<file path="src/rtl/restoring_div_64_32.sv">
// restoring_div_64_32: sequential restoring divider, N-bit dividend / M-bit divisor, one quotient bit per clock
module restoring_div_64_32 #(
  parameter int M = 32,
  parameter int N = 64
) (
  input  logic         clk,
  input  logic         rst_n,
  input  logic         in_valid,
  output logic         in_ready,
  input  logic [N-1:0] A,
  input  logic [M-1:0] B,
  output logic         out_valid,
  input  logic         out_ready,
  output logic [M-1:0] Q,
  output logic [M-1:0] R,
  output logic         div_zero,
  output logic         ovf
);
  typedef enum logic [1:0] {IDLE, CALC, DONE} state_t;
  state_t state, state_n;
  logic [M:0] pr, shv, t;
  logic [M-1:0] sh, b;
  logic [$clog2(M)-1:0] cnt;
  logic acc, bz, of, ge;
  always_ff @(posedge clk or negedge rst_n)
    if (!rst_n) state <= IDLE;
    else state <= state_n;
  always_comb begin
    in_ready = state == IDLE;
    out_valid = state == DONE;
    acc = in_valid && in_ready;
    bz = B == '0;
    of = A[N-1:M] >= B;
    shv = {pr[M-1:0], sh[M-1]};
    ge = shv >= {1'b0, b};
    t = shv - {1'b0, b};
    state_n = state == IDLE ? (acc ? ((bz || of) ? DONE : CALC) : IDLE) :
              state == CALC ? (cnt == '0 ? DONE : CALC) :
              (out_ready ? IDLE : DONE);
  end
  always_ff @(posedge clk or negedge rst_n)
    if (!rst_n) begin
      pr <= '0;
      sh <= '0;
      b <= '0;
      cnt <= '0;
      Q <= '0;
      R <= '0;
      div_zero <= 1'b0;
      ovf <= 1'b0;
    end else if (acc) begin
      b <= B;
      pr <= {1'b0, A[N-1:M]};
      sh <= A[M-1:0];
      cnt <= $bits(cnt)'(M - 1);
      div_zero <= bz;
      ovf <= !bz && of;
      if (bz || of) begin
        Q <= '1;
        R <= bz ? A[M-1:0] : '0;
      end
    end else if (state == CALC) begin
      pr <= ge ? t : shv;
      sh <= sh << 1;
      Q <= {Q[M-2:0], ge};
      cnt <= cnt - 1'b1;
      if (cnt == '0) R <= ge ? t[M-1:0] : shv[M-1:0];
    end
endmodule
</file>
<file path="config.mk">
export PLATFORM = ihp-sg13g2
export DESIGN_NAME = restoring_div_64_32
export DESIGN_NICKNAME = d
export VERILOG_FILES = /design/src/rtl/restoring_div_64_32.sv
export SDC_FILE = /design/constraint.sdc
export NUM_CORES = 1
export LEC_CHECK = 0
export ABC_AREA = 1
export BUFFER_PORTS_ARGS = -buffer_cell sg13g2_buf_2
export CORE_UTILIZATION = 45
export DETAILED_ROUTE_END_ITERATION = 12
export PLACE_DENSITY_LB_ADDON = 0.12
export SYNTH_ARGS = -nofsm -noshare
export SYNTH_HDL_FRONTEND = slang
export SYNTH_SLANG_ARGS = --single-unit
</file>
<file path="constraint.sdc">
create_clock -name clk -period 2.9 [get_ports clk]
set_clock_uncertainty 0.2 [all_clocks]
set_input_delay 0.145 -clock clk [delete_from_list [all_inputs] [get_ports clk]]
set_output_delay 0.145 -clock clk [all_outputs]
set_load 0.005 [all_outputs]
</file>
== Word level (Yosys, flattened, before mapping) ==
Cells that the tools add are included.

* Add/subtract/negate cells: 2
* $mul: 0
* Divide/modulo/power cells: 0
* Order comparisons: 2
* Equal/unequal tests: 3
* Shift operators: 0
* Mux-type cells: 22
* Bitwise logic cells: 0
* Reduce and logical (&&, ||, !) cells: 11

{| class="wikitable"
|+ Operator list
! kind !! number
|-
| 32-bit two-way mux || 14
|-
| 33-bit by 32-bit greater-or-equal comparator with 1-bit output || 1
|-
| 32-bit greater-or-equal comparator || 1
|-
| 32-bit logical NOT || 1
|-
| 32-bit subtractor || 1
|-
| 2-bit two-way mux || 6
|-
| 5-bit two-way mux || 2
|-
| 5-bit logical NOT || 1
|-
| 5-bit by 1-bit subtractor with 5-bit output, second input constant || 1
|-
| 2-bit nonzero test || 2
|-
| 3-bit AND reduction || 1
|-
| 2-bit by 1-bit equality test with 1-bit output, second input constant || 1
|-
| 2-bit equality test, second input constant || 1
|-
| 1-bit logical AND || 2
|-
| 2-bit logical NOT || 1
|-
| 2-bit by 1-bit inequality test with 1-bit output, second input constant || 1
|-
| 2-bit AND reduction || 1
|-
| 1-bit logical NOT || 1
|-
| 1-bit logical OR || 1
|}

* Register bits after elaboration: 169
* Latch bits: 0
* Bits in writable memories: 0
* Memory bits (read-only): 0
* Bits of input ports: 100
* Output and inout port bits: 68
* Logic and storage cells: 49
* Memories: 0

== Longest topological paths before layout ==
Gate-level depths: netlist of run 1.

* Depth after elaboration: 5
* Depth in mapped cells: 37
* Gate-level depth less buffers: 36

== Worst setup path after synthesis of run 1 ==
No wires, ideal clock.

* Kind: reg2reg
* Start point: register pr[1]
* End point: register pr[0]
* Setup time: 0.129 ns
* Data arrival time: 2.193 ns
* Data required time: 2.571 ns
* Slack: 0.378 ns
* Cell stages (with the launch flop): 37
* Buffers on the path: 1
* Period minus slack after synthesis: 2.522 ns
* Cell sequence: dfrbpq_1 xnor2_1 inv_2 o21ai_1 nand2_1 nand2_2 nand3_1 nand2_2 nand3_1 nand2_2 nand2_2 nand2_2 nand3_1 nand2_2 nand3_1 nand2_2 nand2_2 nand2_2 nand2_2 nand2_2 nand2_2 nand2_2 nand2_2 nand2_2 nand2_2 nand2_2 nand2_2 nand2_2 nand2_2 nand2_2 nand2_2 nand2_2 buf_8 nand2_2 nand2_2 nand3_1 o21ai_1

* Word-level cells in the longest chain between the ends: 4

{| class="wikitable"
|+ RTL lines
! item !! RTL line !! RTL
|-
| from (decl) || 21 || <nowiki>logic [M:0] pr, shv, t;</nowiki>
|-
| from (signal assigned) || 53 || <nowiki>pr <= {1'b0, A[N-1:M]};</nowiki>
|-
| from (signal assigned) || 63 || <nowiki>pr <= ge ? t : shv;</nowiki>
|-
| 33-bit by 32-bit greater-or-equal comparator with 1-bit output || 35 || <nowiki>ge = shv >= {1'b0, b};</nowiki>
|-
| 32-bit two-way mux || 63 ||
|-
| 32-bit two-way mux || 62 || <nowiki>end else if (state == CALC) begin</nowiki>
|-
| 32-bit two-way mux || 51 || <nowiki>end else if (acc) begin</nowiki>
|}

No other way between the ends. The select of a mux whose other input is x is not followed.
A chain may end at the register's enable or synchronous reset.

== Worst setup path in the final report of run 1 ==
* Start point: register pr[0]
* End point: register R[17]

* Word-level cells in the longest chain between the ends: 5
* Elaborated cells on any way between the ends: 6
* Those cells by class: 1 x add/sub; 1 x order compare; 4 x mux

{| class="wikitable"
|+ RTL lines
! item !! RTL line !! RTL
|-
| 32-bit subtractor or 33-bit by 32-bit greater-or-equal comparator with 1-bit output (tied branches) || 36, 35 ||
|-
| 32-bit two-way mux * (2 in series) || 67 || <nowiki>if (cnt == '0) R <= ge ? t[M-1:0] : shv[M-1:0];</nowiki>
|-
| 32-bit two-way mux * || 62 ||
|-
| 32-bit two-way mux * || 51 ||
|-
| to (signal assigned) || 60 || <nowiki>R <= bz ? A[M-1:0] : '0;</nowiki>
|-
| to (signal assigned) || 67 ||
|-
| to (decl) || 15 || <nowiki>output logic [M-1:0] R,</nowiki>
|}

Mark *: on every way between the ends. The rest lies on a longest branch, timed or not. The select of a mux whose other input is x is not followed.

==> results by group, run 1 <==
Setup path
  • Crit-path most repeated cell: nand2_2
  • Critical path depth: 37
  • Crit-path slowest cell: dfrbpq_2
  • Worst Setup Start Kind: register
  • WP buf/inv: 3
  • Delay-heaviest family, CP: simple AND/OR/NAND/NOR gates
  • CP endpoint kind: register
  • Worst Path Max Fanout: 8
  • Crit path required time: 2.94 ns
  • Crit path kind: register to register
  • Reg2reg start: pr[0]
  • Reg2reg path depth: 37
  • Worst r2r dst: R[17]
  • Worst Path Arrival: 2.88 ns
  • FF-to-FF setup slack: slightly below 0.06 ns
  • Crit-path max cell delay: 0.19 ns

Worst hold path
  • WHS Path Cells: 5
  • Hold Path Class: primary input to register
  • Worst Hold Path EP: cnt[4]
  • Hold path start: in_valid

Global routing
  • Antenna violations before repair: 0
  • Vias in the first global route: 9723
  • Largest net degree at the start of global routing: 17
  • First-pass GRT wire length: roughly 65 mm
  • Total GRT Usage: 10.22%
  • Grt ovf: 0

Place
  • Post-Place Worst Slack: 0.05430 ns
  • Gp weighted congestion: 0.5465
  • Placed wire-length estimate: 31.94 mm
  • Port-buffer cells: between 150 and 200

Timing
  • Fmax: 351.9 MHz
  • Max-slew violations: 0
  • Unrepaired setup endpoints after global routing: yes
  • Worst Max-Slew Pin Slew: 0.4858 ns
  • Final Critical Period: 2.842 ns
  • Final setup fails: 0
  • Final hold violation count: 0
  • Final worst slack: 0.05825 ns
  • Slew margin rel.: 80.62%
  • Post-route clock period utilization: 97.99%
  • Setup_tns: 0 ns
  • Max-fanout violation count: 1

Clocking
  • TritonCTS Buffers: 49
  • Deepest clock path buffer count: 3
  • Htree depth: 5
  • Worst-path clk slew: roughly 0.030 ns
  • CTS root buf: buf_8
  • Clock sinks: 169
  • Skew-Pair Late Insertion Delay: 0.38 ns
  • CTS tree: done

Floorplan
  • Core footprint: roughly 38000 µm²
  • Die area: roughly 53000 µm²
  • Row cnt: 51
  • TAP cells: 0
  • Initial cell density of the core: between 40% and 50%
  • Die X: 230.9 µm
  • Io pins: 168
  • Die height: 230.9 µm

Logic synthesis
  • Dominant synthesized flop cell: dfrbpq_1
  • Synth Cell Area: between 15000 and 20000 µm²
  • Synth cell types: 28
  • Synthesized flop and latch total: 169
  • Syn_nets: 1319
  • Ys Warns: 1
  • Sequential area share after synthesis: 47.93%
  • Average size of a mapped cell: 14.17 µm²
  • Cells after Synth: 1219

Route
  • Vias per inst: between 5 and 6
  • Wirelength, routed: ~42 mm
  • WL/cell: roughly 25 µm
  • Starting DRT DRC Count: 514
  • Via Count: 9552
  • Drt drc: 0
  • DR pass1 iterations: 5
  • DRT antenna net count: 0

Layout
  • N_diodes: 0
  • Fraction of layout cells with a size suffix above 1: between 10% and 20%
  • Most frequent cells in the layout: inv_1, buf_2, dfrbpq_1
  • Area occupied by multi-input gates: 7394 µm²
  • Register area: 8290 µm²
  • Final nets: around 1700
  • Fillers: 1976
  • Synth-to-layout area growth: 33.01%
  • Most common library cell in the layout ignoring fill and taps: inv_1

Outcome
  • Failing checks: fanout limit
  • Status: finished, violations left

Pwr
  • PwrDens: 547.1 nW/µm²
  • Peak supply drop: 14.06 mV
  • Leakage power: 1.091 µW

Run
  • Max Cap Viol: 0
cells in the mapped netlist (20+ instances only):
cell type,instances,share of area [%]
nand3_1,27,1.4
nand2_2,44,2.8
buf_1,47,2.0
nand2_1,125,5.3
dfrbpq_1,169,48
a21oi_1,124,6.5
nor2_1,100,4.2
xnor2_1,20,1.7
o21ai_1,144,7.6
nand2b_1,35,1.8
a22oi_1,111,7.0
inv_1,195,6.1
state kept, by name, summed over array words and instances (netlist names):
name      flops
ovf           1
sh           32
R            32
Q            32
b            32
pr           32
div_zero      1
cnt           5
state         2
cells by family (layout without fill, tap and decap cells):
| logic type | after synthesis | count (layout) | synth area share [%] |
|---|---|---|---|
| XOR/XNOR | 30 | 30 | 2.521 |
| buffers and inverters | 258 | 688 | 9.832 |
| flip-flops | 169 | 169 | 47.93 |
| AND/OR/NAND/NOR | 376 | 376 | 18.09 |
| AO/OA/AOI/OAI | 385 | 385 | 21.52 |
| multiplexers | 1 | 1 | 0.1050 |
worst max path at each step:
stage,startpoint,endpoint,slack [ns]
2_1_floorplan,pr[1],pr[0],0.38
3_3_place_gp,pr[1],pr[29],0.10
3_5_place_dp,pr[1],R[18],0.05
4_1_cts,pr[1],R[18],0.03
5_1_grt,pr[0],R[9],-0.17
6_report,pr[0],R[17],0.06
area by class of cell:
cell class,instances,area share [%]
sequential,169,36.08
multi-input combinational,792,32.18
timing repair buffer,432,20.24
clock buffer,49,6.546
inverter,198,4.753
clock inverter,9,0.2132
worst register-to-register path, delay by kind of cell (launching register included):
family / cells / stage delay, ns
and+or+nand+nor: 29 / 1.68
AOI/OAI and AO/OA: 5 / 0.44
DFF: 1 / 0.19
buffers and inverters: 3 / 0.23
per-stage QoR:
| stage | instance area [µm²] | total power [µW] | cells | hold WS [ns] | util (%) |
|---|---|---|---|---|---|
| 2_1_floorplan | 17280 | 8115 | 1219 | 0.01882 | - |
| 3_3_place_gp | 19240 | 9411 | 1450 | 0.08214 | 51.09 |
| 3_5_place_dp | 19240 | 9485 | 1450 | 0.08470 | 51.09 |
| 4_1_cts | 22410 | 12030 | 1607 | 0.01933 | 59.51 |
| 5_1_grt | 22980 | 13390 | 1649 | 0.04647 | 61.02 |
| 6_report | 22980 | 12570 | 1649 | 0.02086 | 61.02 |
routing by layer:
metal | track usage, % | vias to the layer above | wire [µm]
Metal2 | 24.35 | 4371 | 21710
Metal3 | 17.24 | 158 | 19540
Metal4 | 0 | 0 | 798
Metal5 | 0 | - | 0
Metal1 | - | 5023 | -
timing repair:
item / in CTS / in global routing
hold endpoints to repair: 132 / 0
resized for setup: 0 / 49
setup buffers: 0 / 43
endpoints found under the setup margin: 0 / 64
hold buffers: 99 / 0
power by group:
part           switching (µW)  total, µW  internal [µW]
Sequential                445       4930           4490
Clock                     786       2430           1650
Combinational            2950       5210           2260
No activity file was read; power rests on OpenSTA's default activity.
==> run 2, diff against run 1 <==
- ABC_AREA: 1 -> not set
==> run 2 against run 1 <==
  * The run still ends with fanout limit unresolved
  * Critical path depth decreased by 25
  * Cell count is 3.7% higher
  * Critical endpoint is now R[25]
  * Count of clock-buffer cells in the layout is the same
  * Largest cell class is now multi-input combinational cells
  * Sequential power grew 2%
==> results by group, run 2 <==
Worst hold path
  • Hold Path Class: primary input to register (unchanged)
  • WHS Path Cells: 3 (was 5)

Logic synthesis
  • Synth Cell Area: 19770 µm² (was 17280 µm²)
  • Largest family of logic cells by synthesized area: simple AND/OR/NAND/NOR gates (was compound AO/OA/AOI/OAI gates)
  • Synth area leaders: dfrbpq_1, o21ai_1, nand2_1 (was dfrbpq_1, o21ai_1, a22oi_1)
  • Yosys top cell area share: 41.89% (was 47.93%)
  • Post-synthesis simple-gate area fraction: 22.27% (was 18.09%)
  • Complex-gate fraction of the synthesized area: 20.11% (was 21.52%)
  • Cells after Synth: 1351 (was 1219)
  • Synth area leader: dfrbpq_1 (unchanged)
  • Syn_nets: 1451 (was 1319)
  • Synth cell types: 42 (was 28)
  • Dominant synthesized flop cell: dfrbpq_1 (unchanged)
  • Post-synth top cells: dfrbpq_1, o21ai_1, nand2_1 (was inv_1, dfrbpq_1, o21ai_1)
  • Post-synthesis mux area share: 1.754% (was 0.1050%)
  • Ys Warns: 1 (unchanged)
  • XOR/XNOR Fraction of Synth Area: 4.774% (was 2.521%)
  • Top-count cell post-synth: dfrbpq_1 (was inv_1)
  • Sequential area share after synthesis: 41.89% (was 47.93%)
  • Average size of a mapped cell: 14.63 µm² (was 14.17 µm²)
  • Synthesized flop and latch total: 169 (unchanged)

Timing
  • Final hold violation count: 0 (unchanged)
  • Final Critical Period: 2.714 ns (was 2.842 ns)
  • Worst Max-Slew Pin Slew: 0.4812 ns (was 0.4858 ns)
  • Final setup fails: 0 (unchanged)
  • Max-fanout violation count: 1 (unchanged)
  • Post-route clock period utilization: 93.57% (was 97.99%)
  • Setup_tns: 0 ns (unchanged)
  • Slew margin rel.: 80.81% (was 80.62%)
  • Max-slew violations: 0 (unchanged)
  • Fmax: 368.5 MHz (was 351.9 MHz)

Route
  • Wirelength, routed: 51.46 mm (was 42.05 mm)
  • Starting DRT DRC Count: 601 (was 514)
  • DRT antenna net count: 0 (unchanged)
  • Via Count: 10970 (was 9552)
  • Vias per inst: 6.415 (was 5.793)
  • Drt drc: 0 (unchanged)
  • DR pass1 iterations: 4 (was 5)
  • WL/cell: 30.09 µm (was 25.50 µm)

Clocking
  • Deepest clock path buffer count: 3 (unchanged)
  • CTS tree: done (unchanged)
  • TritonCTS Buffers: 49 (unchanged)
  • Clock sinks: 169 (unchanged)
  • Worst-path clk slew: 0.03 ns (about the same)
  • Htree depth: 5 (unchanged)
  • CTS root buf: buf_8 (unchanged)
  • Skew-Pair Late Insertion Delay: 0.38 ns (about the same)

Floorplan
  • Die area: 59820 µm² (was 53330 µm²)
  • Die X: 244.6 µm (was 230.9 µm)
  • Initial cell density of the core: 45.43% (was 45.87%)
  • Io pins: 168 (unchanged)
  • Row cnt: 55 (was 51)
  • Die height: 244.6 µm (was 230.9 µm)
  • Core footprint: 43510 µm² (was 37660 µm²)
  • TAP cells: 0 (unchanged)

Run
  • Max Cap Viol: 0 (unchanged)

Global routing
  • Global Route Metal4 Usage: 0.1315% (was 0%)
  • Largest net degree at the start of global routing: 17 (unchanged)
  • Total GRT Usage: 11.28% (was 10.22%)
  • Metal2 Usage GRT: 28.67% (was 24.35%)
  • First-pass GRT wire length: 77.40 mm (was 64.84 mm)
  • Most Crowded Layer GR: Metal2 (unchanged)
  • Vias in the first global route: 10980 (was 9723)
  • Grt ovf: 0 (unchanged)
  • Metal3 global-route usage: 17.43% (was 17.24%)
  • Antenna violations before repair: 0 (unchanged)

Pwr
  • Reg power frac: 38.9% (was 39.2%)
  • Switching share of power: 35.53% (was 33.26%)
  • Peak supply drop: 6.569 mV (was 14.06 mV)
  • Switching pwr: 4620 µW (was 4181 µW)
  • Combinational cell fraction of total power: 42.2% (was 41.4%)
  • Leakage power: 1.357 µW (was 1.091 µW)
  • Int Pwr: 8381 µW (was 8390 µW)
  • Clock power frac: 18.9% (was 19.3%)
  • PwrDens: 535.1 nW/µm² (was 547.1 nW/µm²)

Layout
  • Fraction of layout cells with a size suffix above 1: 14.50% (was 19.65%)
  • Most common library cell in the layout ignoring fill and taps: buf_2 (was inv_1)
  • N_diodes: 0 (unchanged)
  • Fin area: 24300 µm² (was 22980 µm²)
  • Fillers: 2451 (was 1976)
  • Register area: 8279 µm² (was 8290 µm²)
  • Most frequent cells in the layout: buf_2, dfrbpq_1, o21ai_1 (was inv_1, buf_2, dfrbpq_1)
  • Synth-to-layout area growth: 22.92% (was 33.01%)
  • Area occupied by multi-input gates: 9673 µm² (was 7394 µm²)
  • Final nets: 1803 (was 1742)

Outcome
  • Failing checks: fanout limit (unchanged)
  • Status: finished, violations left (unchanged)

Setup path
  • WP buf/inv: 1 (was 3)
  • Worst Setup Start Kind: register (unchanged)
  • Worst Path Arrival: 2.74 ns (was 2.88 ns)
  • Reg2reg start: b[0] (was pr[0])
  • Critical path depth: 12 (was 37)
  • Crit path required time: 2.92 ns (was 2.94 ns)
  • CP endpoint kind: register (unchanged)
  • Crit-path most repeated cell: a221oi_1 (was nand2_2)
  • Worst Path Max Fanout: 8 (unchanged)
  • Crit-path max cell delay: 0.35 ns (was 0.19 ns)
  • Crit path launch: b[0] (was pr[0])
  • Critical Path, Cell by Cell: nor2b_2, a221oi_1, a221oi_1, o21ai_1, o21ai_1, a22oi_1, nor3_2, or2_2, buf_1, nor2_1, xnor2_1, a221oi_1
  • Crit-path slowest cell: a221oi_1 (was dfrbpq_2)
  • Reg2reg path depth: 12 (was 37)
  • Worst r2r dst: R[25] (was R[17])
  • Crit path kind: register to register (unchanged)
  • Delay-heaviest family, CP: compound AO/OA/AOI/OAI gates (was simple AND/OR/NAND/NOR gates)
  • Critical Path End: R[25] (was R[17])
  • FF-to-FF setup slack: 0.19 ns (was 0.06 ns)

Place
  • Gp weighted congestion: 0.5070 (was 0.5465)
  • Port-buffer cells: 167 (unchanged)
  • Post-DP Area: 21050 µm² (was 19240 µm²)
  • Placed wire-length estimate: 40.84 mm (was 31.94 mm)
## run 2: changes by cell type after synthesis, sizes merged, moves of 27 or more
cell / change
nor2: -27
nor3: +49
a21oi: -43
nand2: -41
nor2b: +30
a22oi: -36
a21o: +41
and2: +35
buf: +48
inv: -88
## run 2: layer usage
metal   wire (µm)  share of wire, %
Metal5         48             0.093
Metal4       1963               3.8
Metal3      22240                43
Metal2      27210                53
## run 2: repair_timing
action / in CTS / in global routing
setup buffers: 0 / 8
setup endpoints to repair: 0 / 50
hold buffers: 100 / 0
hold endpoints to repair: 143 / 0
gates resized for setup: 0 / 3
## run 2: stage by stage
stage	util, %	hold WS [ns]	std cells	setup WS, ns	total power, µW
floorplan	-	0.01882	1351	0.8036	9084
global placement	48.37	0.07855	1544	0.1061	10330
detailed placement	48.37	0.08176	1544	0.01951	10360
CTS	55.69	0.04770	1702	0.006461	12930
global route	55.84	0.05735	1710	-0.001334	13760
finish	55.84	0.07067	1710	0.1863	13000
## run 2: cell families (layout without fill, tap and decap cells)
kind of cell,Yosys count,count (layout)
XOR/XNOR,65,65
AND/OR/NAND/NOR,491,491
flip-flops,169,169
AO/OA/AOI/OAI,389,389
buffers and inverters,218,577
multiplexers,19,19
## run 2: final cells by class
cell class                      instances  share of cell area (%)
Clock inverter                          9                  0.2016
Timing Repair Buffer                  409                   17.24
Inverter                              110                   2.479
Sequential cell                       169                   34.08
Multi-Input combinational cell        964                   39.81
Clock buffer                           49                   6.191
## run 2: how the worst min path moves through the flow
| stage | from | endpoint | slack, ns |
|---|---|---|---|
| 3_5_place_dp | sh[0] | sh[0] | 0.08 |
| 4_1_cts | out_ready | state[1] | 0.05 |
| 2_1_floorplan | out_ready | state[1] | 0.02 |
| 6_report | out_ready | state[1] | 0.07 |
| 3_3_place_gp | out_ready | state[1] | 0.08 |
| 5_1_grt | out_ready | state[1] | 0.06 |
## run 2: tightest hold or removal path: stages
cell and delay [ns]:
dlygate4sd3_1 0.35, buf_2 0.07, o21ai_1 0.05
## run 2: power groups by stage
stage / Clock (µW) / Sequential, µW / Combinational [µW]
after floorplan: 0 / 4760 / 4320
after global placement: 0 / 5070 / 5260
after detailed placement: 0 / 5070 / 5280
after CTS: 2460 / 5050 / 5410
after global routing: 2570 / 5150 / 6040
final: 2460 / 5050 / 5490
==> run 3, diff against run 2 <==
- CTS_CLUSTER_SIZE: not set -> 6
- HOLD_SLACK_MARGIN: not set -> 0.08
==> run 3 against run 2 <==
  * The flow still finishes with violations (fanout limit)
  * Sequential power is essentially flat
  * Total power grew 0.52%
  * Routed wire length grew 0.33%
  * Critical endpoint is now R[13]
==> results by group, run 3 (synthesized netlist as in run 2, its figures left out) <==
Run
  • Max Cap Viol: 0 (unchanged)

Clocking
  • Clock sinks: 169 (unchanged)
  • Deepest clock path buffer count: 3 (unchanged)
  • CTS tree: done (unchanged)
  • Htree depth: 5 (unchanged)
  • TritonCTS Buffers: 49 (unchanged)
  • CTS root buf: buf_8 (unchanged)
  • Skew-Pair Late Insertion Delay: 0.38 ns (about the same)
  • Worst-path clk slew: 0.03 ns (about the same)

Setup path
  • Crit path required time: 2.94 ns (was 2.92 ns)
  • Worst Setup Start Kind: register (unchanged)
  • Crit path kind: register to register (unchanged)
  • CP endpoint kind: register (unchanged)
  • Worst Path Max Fanout: 8 (unchanged)
  • Worst Path Arrival: 2.76 ns (was 2.74 ns)

Timing
  • Post-route clock period utilization: 93.80% (was 93.57%)
  • Final hold violation count: 0 (unchanged)
  • Max-fanout violation count: 1 (unchanged)
  • Setup_tns: 0 ns (unchanged)
  • Final worst slack: 0.1797 ns (was 0.1863 ns)
  • Fmax: 367.6 MHz (was 368.5 MHz)
  • Slew margin rel.: 80.82% (was 80.81%)
  • Final Critical Period: 2.720 ns (was 2.714 ns)
  • Max-slew violations: 0 (unchanged)
  • Final setup fails: 0 (unchanged)
  • Worst Max-Slew Pin Slew: 0.4809 ns (was 0.4812 ns)

Route
  • Via Count: 11020 (was 10970)
  • WL/cell: 30.00 µm (was 30.09 µm)
  • Drt drc: 0 (unchanged)
  • Starting DRT DRC Count: 622 (was 601)
  • DRT antenna net count: 0 (unchanged)
  • DR pass1 iterations: 4 (unchanged)
  • Vias per inst: 6.402 (was 6.415)
  • Wirelength, routed: 51.63 mm (was 51.46 mm)

Floorplan
  • Io pins: 168 (unchanged)
  • Initial cell density of the core: 45.43% (unchanged)
  • Die area: 59820 µm² (unchanged)
  • Die X: 244.6 µm (unchanged)
  • Row cnt: 55 (unchanged)
  • Die height: 244.6 µm (unchanged)
  • TAP cells: 0 (unchanged)
  • Core footprint: 43510 µm² (unchanged)

Place
  • Post-Place Worst Slack: 0.01951 ns (unchanged)
  • Placed wire-length estimate: 40.84 mm (unchanged)
  • Port-buffer cells: 167 (unchanged)
  • Gp weighted congestion: 0.5070 (unchanged)

Layout
  • Area occupied by multi-input gates: 9673 µm² (unchanged)
  • N_diodes: 0 (unchanged)
  • Final nets: 1814 (was 1803)
  • Fraction of layout cells with a size suffix above 1: 14.41% (was 14.50%)
  • Most common library cell in the layout ignoring fill and taps: buf_2 (unchanged)
  • Most frequent cells in the layout: buf_2, dfrbpq_1, o21ai_1 (unchanged)
  • Fillers: 2441 (was 2451)
  • Synth-to-layout area growth: 23.83% (was 22.92%)
  • Register area: 8279 µm² (unchanged)

Pwr
  • Switching share of power: 35.41% (was 35.53%)
  • Peak supply drop: 6.592 mV (was 6.569 mV)
  • Switching pwr: 4628 µW (was 4620 µW)
  • Reg power frac: 38.7% (was 38.9%)
  • PwrDens: 534.0 nW/µm² (was 535.1 nW/µm²)
  • Combinational cell fraction of total power: 42.5% (was 42.2%)
  • Leakage power: 1.349 µW (was 1.357 µW)
  • Int Pwr: 8441 µW (was 8381 µW)
  • Clock power frac: 18.8% (was 18.9%)

Outcome
  • Failing checks: fanout limit (unchanged)
  • Status: finished, violations left (unchanged)

Worst hold path
  • Hold Path Class: register to register (was primary input to register)

Global routing
  • Vias in the first global route: 11010 (was 10980)
  • Grt ovf: 0 (unchanged)
  • Total GRT Usage: 11.31% (was 11.28%)
  • Largest net degree at the start of global routing: 17 (unchanged)
  • First-pass GRT wire length: 77.64 mm (was 77.40 mm)
  • Antenna violations before repair: 0 (unchanged)
## run 3: metal layers
layer	GRT usage, %	routed length, µm	vias to the layer above	part of all wire [%]
Metal1	-	-	5527	-
Metal2	28.78	27480	5196	53
Metal3	17.44	22360	292	43
Metal4	0.1315	1787	2	3.5
Metal5	0	4	-	0.0077
## run 3: final cells by class
class | instances | area share [%]
inverters | 110 | 2.461
clock inverters | 9 | 0.2001
flip-flops and latches | 169 | 33.83
clock buffers | 49 | 6.145
repair buffers | 420 | 17.85
multi-input cells | 964 | 39.52
## run 3: final timing paths
check                         to  start  cells after the start  slack [ns]
max                        R[13]   b[0]                     13        0.18
min                        R[28]  R[28]                      2         0.1
max reg2reg                R[13]   b[0]                     13        0.18
min reg2reg                R[28]  R[28]                      2         0.1
max in group asynchronous   b[9]  rst_n                      5        1.51
min in group asynchronous  Q[29]  rst_n                      3        0.34
## run 3: through the flow
| step | instance area, µm² | utilization [%] | hold WS (ns) | cells | power (µW) |
|---|---|---|---|---|---|
| 6_report | 24480 | 56.26 | 0.1000 | 1721 | 13070 |
| 5_1_grt | 24480 | 56.26 | 0.09746 | 1721 | 13830 |
| 4_1_cts | 24410 | 56.11 | 0.09014 | 1713 | 12990 |
| 3_5_place_dp | 21050 | 48.37 | 0.08176 | 1544 | 10360 |
| 3_3_place_gp | 21050 | 48.37 | 0.07855 | 1544 | 10330 |
| 2_1_floorplan | 19770 | - | 0.01882 | 1351 | 9084 |
## run 3: critical path, stage by stage, from the launching register on
cell,delay [ns]
dfrbpq_1,0.18
nor2b_2,0.15
a221oi_1,0.10
a221oi_1,0.35
o21ai_1,0.17
o21ai_1,0.19
a22oi_1,0.19
nor3_2,0.22
buf_1,0.13
nor2_2,0.04
buf_1,0.16
and3_1,0.13
nor3_1,0.25
o21ai_1,0.12
## run 3: power by group through the flow
stage	combinational [µW]	clock, µW	sequential [µW]
finish	5560	2450	5060
global route	6110	2570	5150
CTS	5470	2460	5050
detailed placement	5280	0	5070
global placement	5260	0	5070
floorplan	4320	0	4760
## run 3: what timing repair did
item                                    in CTS  in global routing
hold endpoints to repair                   159                  0
hold buffers                               111                  0
setup buffers                                0                  8
resized for setup                            0                  3
endpoints found under the setup margin       0                 50
